`src/rtl/frame_sched.sv`:
```
// Double-buffered frame scheduler. It arbitrates two producers round-robin into a back
// buffer and swaps the back buffer to the displayed front buffer on qualifying frame_sync edges.
module frame_sched #(
  parameter int unsigned NPIX        = 35,
  parameter int unsigned HOLD_FRAMES = 4
) (
  input  logic            CLOCK_50,
  input  logic            rst_n,
  input  logic            frame_sync,
  input  logic            a_valid,
  input  logic [NPIX-1:0] a_frame,
  output logic            a_ready,
  input  logic            b_valid,
  input  logic [NPIX-1:0] b_frame,
  output logic            b_ready,
  input  logic            blank,
  output logic [NPIX-1:0] ens,
  output logic            owner,
  output logic            swap_pulse
);

  typedef enum logic {EMPTY, FULL} state_e;

  localparam logic [7:0] HOLD_MAX = 8'(HOLD_FRAMES - 1);

  state_e          state_q, state_d;
  logic [NPIX-1:0] front_q, front_d;
  logic [NPIX-1:0] back_q, back_d;
  logic            back_owner_q, back_owner_d;
  logic            owner_q, owner_d;
  logic            last_grant_q, last_grant_d;
  logic [7:0]      hold_cnt_q, hold_cnt_d;
  logic            swap_pulse_q, swap_pulse_d;

  logic grant_a, grant_b, swap;

  always_comb begin
    grant_a = (state_q == EMPTY) && a_valid && (!b_valid || last_grant_q);
    grant_b = (state_q == EMPTY) && b_valid && !grant_a;
    swap    = (state_q == FULL) && frame_sync && (hold_cnt_q == HOLD_MAX);

    state_d      = state_q;
    front_d      = front_q;
    back_d       = back_q;
    back_owner_d = back_owner_q;
    owner_d      = owner_q;
    last_grant_d = last_grant_q;
    hold_cnt_d   = hold_cnt_q;
    swap_pulse_d = swap;

    if (swap) begin
      front_d    = back_q;
      owner_d    = back_owner_q;
      state_d    = EMPTY;
      hold_cnt_d = '0;
    end else if (frame_sync && (hold_cnt_q != HOLD_MAX)) begin
      hold_cnt_d = hold_cnt_q + 8'd1;
    end

    // Grants only happen while EMPTY, so they never collide with a swap.
    if (grant_a || grant_b) begin
      back_d       = grant_a ? a_frame : b_frame;
      back_owner_d = grant_b;
      last_grant_d = grant_b;
      state_d      = FULL;
    end
  end

  always_ff @(posedge CLOCK_50 or negedge rst_n) begin
    if (!rst_n) begin
      state_q      <= EMPTY;
      front_q      <= '0;
      back_q       <= '0;
      back_owner_q <= 1'b0;
      owner_q      <= 1'b0;
      last_grant_q <= 1'b1;
      hold_cnt_q   <= HOLD_MAX;
      swap_pulse_q <= 1'b0;
    end else begin
      state_q      <= state_d;
      front_q      <= front_d;
      back_q       <= back_d;
      back_owner_q <= back_owner_d;
      owner_q      <= owner_d;
      last_grant_q <= last_grant_d;
      hold_cnt_q   <= hold_cnt_d;
      swap_pulse_q <= swap_pulse_d;
    end
  end

  assign a_ready    = grant_a;
  assign b_ready    = grant_b;
  assign ens        = blank ? '0 : front_q;
  assign owner      = owner_q;
  assign swap_pulse = swap_pulse_q;

endmodule

```
`config.mk`:
```
export PLATFORM = asap7
export DESIGN_NAME = frame_sched
export DESIGN_NICKNAME = d
export VERILOG_FILES = /design/src/rtl/frame_sched.sv
export SDC_FILE = /design/constraint.sdc
export NUM_CORES = 1
export LEC_CHECK = 0
export BUFFER_PORTS_ARGS = -buffer_cell BUFx2_ASAP7_75t_R
export CAP_MARGIN = 20
export CORE_MARGIN = 1
export CORE_UTILIZATION = 54
export CORNER = BC
export DETAILED_ROUTE_END_ITERATION = 7
export GPL_ROUTABILITY_DRIVEN = 0
export PLACE_DENSITY = 0.82
export SLEW_MARGIN = 20
export SYNTH_ARGS = -nofsm -noshare
export SYNTH_HDL_FRONTEND = slang
export SYNTH_SLANG_ARGS = --single-unit
```
`constraint.sdc`:
```
# times in ps, capacitances in fF
create_clock -name CLOCK_50 -period 200 [get_ports CLOCK_50]
set_input_delay 10 -clock CLOCK_50 [delete_from_list [all_inputs] [get_ports CLOCK_50]]
set_output_delay 10 -clock CLOCK_50 [all_outputs]
set_load 2 [all_outputs]
```
==> results.py, run 1 <==
metrics = {
    "grt": {
        "grt_pass1_vias": 4668,
        "grt_util_all_layers_pct": 11.2,
        "grt_start_max_net_pins": 44,
        "grt_pass1_wl_um": 2150,
        "grt_overflow": 0,
    },
    "outcome": {
        "status": "complete, no violations",
    },
    "drt": {
        "ant_nets": 0,
        "vias_per_cell": 6.19,
        "vias": 5002,
        "drt_wl_total_um": 1510,
        "firstDrtPassIters": 4,
        "route.detailed.wl_per_inst_um": 1.86,
        "drc": 0,
        "drt_iter0_markers": 109,
    },
    "yosys": {
        "synth_area_sq_um": 57.5,
        "yosysUniqueCellTypes": 24,
        "synth_top_area_share_pct": 54.7,
        "synth_cells": 361,
        "yosysWarnings": 1,
        "syn_area_per_cell_sq_um": 0.159,
        "ys_ff_latch": 83,
        "synthTopCellsByArea": "DFFASRHQNx1 55%, AO222x2 11%, OA21x2 6.6%",
        "synth-seq-area-share_pct": 54.7,
        "netlist.top_cell.by_area": "DFFASRHQNx1",
    },
    "worst_setup_path": {
        "cp_max_fo": 13,
        "critPathCaptureType": "output pin",
        "cp.required_ps": 190,
        "critPathKind": "reg2out",
        "r2r_slack_ps": 7,
        "rr_startpoint": "state_q",
        "cp-start-kind": "flip-flop",
        "arrival_ps": 183,
        "crit_path_start": "state_q",
    },
    "layout": {
        "nFillCells": 437,
        "finish.utilization_pct": 82.2,
        "finalNonFillerCells": 808,
        "design_area_sq_um": 84.2,
        "layout-drive-gt1-share_pct": 54.2,
        "ff_latch_area_sq_um": 31.5,
        "fin_nets": 805,
        "area_growth_syn_to_layout_pct": 46.4,
        "multiInputGateArea_sq_um": 19.7,
        "antenna_cells": 0,
    },
    "hold_path": {
        "hold_start": "a_frame[26]",
        "hold_class": "in2reg",
    },
    "pwr": {
        "swShare_pct": 33.2,
        "switching_power_w": 0.000748,
        "internal_power_w": 0.00150,
        "p_per_area_nw_per_um2": 26800,
        "max-vdd-ir-drop_v": 0.0101,
        "p_comb_share_pct": 38.8,
        "p_leak_nw": 41.0,
        "clkPwrFrac_pct": 16.4,
        "power_frac_seq_pct": 44.8,
    },
    "cts": {
        "clockBufferDepth": 2,
        "ctsRootBufferMaster": "BUFx2",
        "clock_sinks": 83,
        "clk_pin_slew_ps": 29,
        "tritoncts": "built",
        "clk_latency_ps": 48,
        "cts_htree_levels": 3,
        "numCtsBuffers": 9,
    },
    "placed_design": {
        "dpl_cell_area_sq_um": 69.9,
        "dp_slack_ps": 20.1,
        "post-dp-hpwl_um": 867,
        "io_buffers": 114,
        "dp.cells": 618,
    },
    "die": {
        "die_area_sq_um": 152,
        "start_util_pct": 56.1,
        "fp.dieH_um": 12.3,
        "num_rows": 37,
        "core_area_sq_um": 102,
        "die_width_um": 12.3,
        "io_pins": 115,
    },
    "sta": {
        "period_minus_slack_ps": 193,
        "worst_slack_ps": 7.00,
        "finalCritPeriodShare_pct": 96.5,
        "fmax_mhz": 5180,
        "tightest_slew_ps": 124,
        "slew_viol_final": 0,
        "hold_slack_ps": 3.19,
        "setup_viol": 0,
        "skew_ps": 4.80,
        "rsz0062_at_grt": "no",
        "max_slew_margin_pct": 61.3,
        "hold_viol_final": 0,
    },
    "run": {
        "maxCapViolCount": 0,
    },
}
-- power by group through the flow --
| stage | sequential (W) | clock, W | combinational [W] |
|---|---|---|---|
| after floorplan | 0.00100 | 0 | 0.000519 |
| after global placement | 0.00101 | 0 | 0.000641 |
| after detailed placement | 0.00102 | 0 | 0.000653 |
| after CTS | 0.00100 | 0.000369 | 0.000828 |
| after global routing | 0.00102 | 0.000389 | 0.000909 |
| final | 0.00101 | 0.000370 | 0.000873 |
-- cell type report --
class	instances	area share, %
Sequential cell	83	37.4
Timing Repair Buffer	298	26.4
Multi-Input combinational cell	174	23.4
Tie cell	83	4.31
Inverter	80	4.16
Tap cell	74	2.56
Clock buffer	13	1.56
Clock inverter	3	0.277
-- synthesized netlist by cell type --
cell type	count
AND2x2	3
AND3x1	1
AND4x1	3
AND5x1	2
AND5x2	1
AO21x1	4
AO222x2	35
BUFx12f	5
BUFx2	15
BUFx3	1
BUFx6f	3
DFFASRHQNx1	83
INVx1	80
NAND2x1	37
NOR2x1	36
NOR2x2	1
OA211x2	2
OA21x2	37
OAI21x1	4
OR3x1	2
OR4x1	1
TIEHIx1	1
XNOR2x2	2
XOR2x2	2
-- sequential cells by signal, summed over array words and instances, names as in the netlist --
| signal | flops |
|---|---|
| back_owner_q | 1 |
| back_q | 35 |
| front_q | 35 |
| hold_cnt_q | 8 |
| last_grant_q | 1 |
| owner | 1 |
| state_q | 1 |
| swap_pulse | 1 |
-- routing by layer --
metal  up-vias  track usage [%]  wire [um]
M1        1846                -          -
M2        2638             21.3        422
M3         426             24.9        804
M4          92             3.65        185
M5           0             4.76         93
M6           0                0          0
M7           -                0          0
-- cells by family (layout without fill, tap and decap cells) --
family / after synthesis / count (layout) / share of synthesized area [%]
compound gates: 82 / 83 / 19.0
buf+inv: 104 / 394 / 11.2
other cells: 1 / 83 / 0.0760
simple gates: 87 / 87 / 13.9
flops: 83 / 83 / 54.7
xor+xnor: 4 / 4 / 1.12
-- per-stage QoR --
| step | setup TNS, ps | total power [W] |
|---|---|---|
| floorplan | 0 | 0.00152 |
| global placement | 0 | 0.00166 |
| detailed placement | 0 | 0.00167 |
| CTS | -11.1 | 0.00220 |
| global route | 0 | 0.00232 |
| finish | 0 | 0.00225 |
-- placed cells by master, fill, tap and decap left out, types with 3 or more instances in the layout --
cell type    instances
BUFx2              294
INVx1               80
TIEHIx1             83
NOR2x1              36
AO21x1               4
OA21x2              37
NAND2x1             37
DFFASRHQNx1         83
BUFx6f               5
AO222x2             35
OAI21x1              4
OA211x2              3
AND2x2               3
BUFx3                9
AND4x1               3
-- timing repair --
action	in CTS	in global routing
pin swaps	2	1
endpoints found under the setup margin	2	1
hold buffers	128	43
gates cloned	0	1
hold endpoints to repair	67	30
gates resized for setup	1	0
setup buffers	1	1
-- critical path: stages (launching register included) --
cell,delay [ps]
DFFASRHQNx1,61
OA211x2,39
BUFx6f,17
BUFx2,17
-- path summary, 6_finish.rpt --
path,to,cells after the start
worst max-delay path,b_ready,3
worst min-delay path,back_q[26],4
worst max register to register,back_q[7],5
worst min register to register,front_q[4],2
max in group asynchronous,back_q[18],5
min in group asynchronous,hold_cnt_q[4],5
Note: power is estimated with default switching activity, not from simulation.
==> run 2: changes to the inputs <==
==> constraint.sdc (replaced) <==
# times in ps, capacitances in fF
create_clock -name CLOCK_50 -period 200 [get_ports CLOCK_50]
set_input_delay 10 -clock CLOCK_50 [delete_from_list [all_inputs] [get_ports CLOCK_50]]
set_output_delay 10 -clock CLOCK_50 [all_outputs]
set_load 10 [all_outputs]
==> run 2 against run 1 <==
Worst setup slack lost 0.18 ps. Clock power rose by 13%. Sequential share of layout area down 0.34 points. Fmax is essentially flat. Sequential cell count did not move. Global-route usage rose by 0.27 points. Largest cell class unchanged. Largest power group unchanged. Highest routed layer is now M7.
==> results.py, run 2 (synthesis results as in run 1) <==
metrics = {
    "worst_setup_path": {
        "critPathCaptureType": "flip-flop",
        "cp_max_fo": 25,
        "ff2ff_path_depth": 6,
        "crit_path_start": "state_q",
        "worstSetupEndpoint": "back_q[12]",
        "r2r_end": "back_q[12]",
        "cp.required_ps": 247,
        "r2r_slack_ps": 7,
        "rr_startpoint": "state_q",
        "arrival_ps": 240,
        "cp-start-kind": "flip-flop",
        "critPathKind": "reg2reg",
    },
    "cts": {
        "clk_pin_slew_ps": 28,
        "ctsRootBufferMaster": "BUFx2",
        "tritoncts": "built",
        "postCtsResizedCells": 0,
        "clock_sinks": 83,
        "cts_htree_levels": 3,
        "clockBufferDepth": 2,
        "clk_latency_ps": 50,
        "numCtsBuffers": 9,
    },
    "layout": {
        "nFillCells": 407,
        "antenna_cells": 0,
        "area_growth_syn_to_layout_pct": 47.8,
        "top_regs": "back_q x35, front_q x35, hold_cnt_q x8",
        "layout_commonest_cell": "BUFx2",
        "mostFrequentLayoutCells": "298 x BUFx2, 83 x DFFASRHQNx1, 83 x TIEHIx1, 80 x INVx1",
        "layout-drive-gt1-share_pct": 54.6,
        "fin_nets": 811,
    },
    "grt": {
        "grt_overflow": 0,
        "grt_util_all_layers_pct": 11.4,
        "grt_pass1_wl_um": 2210,
        "grt_start_max_net_pins": 47,
        "grt_pass1_vias": 4829,
    },
    "pwr": {
        "power_frac_seq_pct": 41.6,
        "p_per_area_nw_per_um2": 28500,
        "p_comb_share_pct": 41.1,
        "max-vdd-ir-drop_v": 0.0109,
        "internal_power_w": 0.00156,
        "clkPwrFrac_pct": 17.3,
        "p_leak_nw": 41.7,
        "switching_power_w": 0.000864,
        "swShare_pct": 35.7,
        "p_total_w": 0.00242,
    },
    "sta": {
        "rsz0062_at_grt": "no",
        "setup_viol": 0,
        "skew_ps": 4.65,
        "hold_viol_final": 0,
        "fmax_mhz": 5180,
        "slew_viol_final": 0,
        "finalCritPeriodShare_pct": 96.6,
        "tns_ps": 0,
        "tightest_slew_ps": 86.4,
        "max_slew_margin_pct": 73.0,
        "period_minus_slack_ps": 193,
    },
    "drt": {
        "vias_per_cell": 6.28,
        "ant_nets": 0,
        "vias": 5112,
        "route.detailed.wl_per_inst_um": 1.92,
        "drc": 0,
        "drt_iter0_markers": 145,
        "drt_wl_total_um": 1570,
        "firstDrtPassIters": 4,
    },
    "die": {
        "core_area_sq_um": 102,
        "io_pins": 115,
        "die_width_um": 12.3,
        "die_area_sq_um": 152,
        "start_util_pct": 56.1,
        "num_rows": 37,
        "fp.dieH_um": 12.3,
    },
    "outcome": {
        "status": "complete, no violations",
    },
    "run": {
        "maxCapViolCount": 0,
    },
    "placed_design": {
        "io_buffers": 114,
        "post-dp-hpwl_um": 853,
    },
    "hold_path": {
        "hold_class": "in2reg",
    },
}
run 2: cell types whose count changed in the layout (fill, tap and decap cells not counted):
cell,previous run,this run
BUFx2,294,298
BUFx12,1,2
BUFx8,2,3
INVx3,2,1
BUFx6f,5,6
run 2: area by class of cell:
cell class                      instances  area [sq um]  area share, %
Timing Repair Buffer                  304          22.7           26.7
Tie cell                               83          3.63           4.27
Clock buffer                           14          1.65           1.94
Inverter                               80          3.50           4.12
Clock inverter                          2         0.160          0.189
Sequential cell                        83          31.5           37.0
Tap cell                               74          2.16           2.54
Multi-Input combinational cell        174          19.7           23.2
run 2: power groups by stage:
stage                     clock network [W]  registers, W  logic [W]
after floorplan                           0       0.00100   0.000628
after global placement                    0       0.00101   0.000752
after detailed placement                  0       0.00102   0.000761
after CTS                          0.000415       0.00100   0.000943
after global routing               0.000435       0.00102    0.00103
final                              0.000418       0.00101   0.000994
run 2: worst min path at each step:
| stage | cells after the start | startpoint | slack [ps] | end |
|---|---|---|---|---|
| finish | 4 | a_frame[28] | 2 | back_q[28] |
| global route | 4 | a_frame[28] | -0.9 | back_q[28] |
| CTS | 3 | a_frame[34] | -11 | back_q[34] |
| detailed placement | 1 | rst_n | 15 | front_q[0] |
| global placement | 1 | rst_n | 15 | front_q[1] |
| floorplan | 0 | rst_n | -16 | hold_cnt_q[0] |
run 2: worst max-delay path, stage by stage, from the launching register on:
cell and delay, ps:
DFFASRHQNx1 47, BUFx3 19, INVx1 12, AO21x1 21, BUFx3 28, AO222x2 41
BUFx2 14
run 2: layer usage:
layer / wire, um / GRT usage [%]
M7: 4 / 0
M6: 0 / 0
M5: 104 / 4.87
M4: 207 / 3.62
M3: 837 / 25.1
M2: 411 / 22.6
run 2: timing repair:
item / in CTS / in global routing
hold endpoints to repair: 66 / 32
hold buffers: 129 / 46
setup buffers: 3 / 0
setup endpoints to repair: 2 / 0
run 2: metrics by stage:
stage | instance area (sq um) | hold slack (ps) | std cells | utilization (%) | setup WS, ps
detailed placement | 70.0 | 15.0 | 619 | 68.3 | 19.5
CTS | 81.6 | -11.3 | 768 | 79.6 | 15.2
finish | 85.0 | 1.51 | 814 | 82.9 | 6.82
global placement | 70.0 | 15.1 | 619 | 68.3 | 23.8
global route | 85.0 | -0.908 | 814 | 82.9 | 3.93
floorplan | 61.1 | -15.8 | 443 | - | 18.9
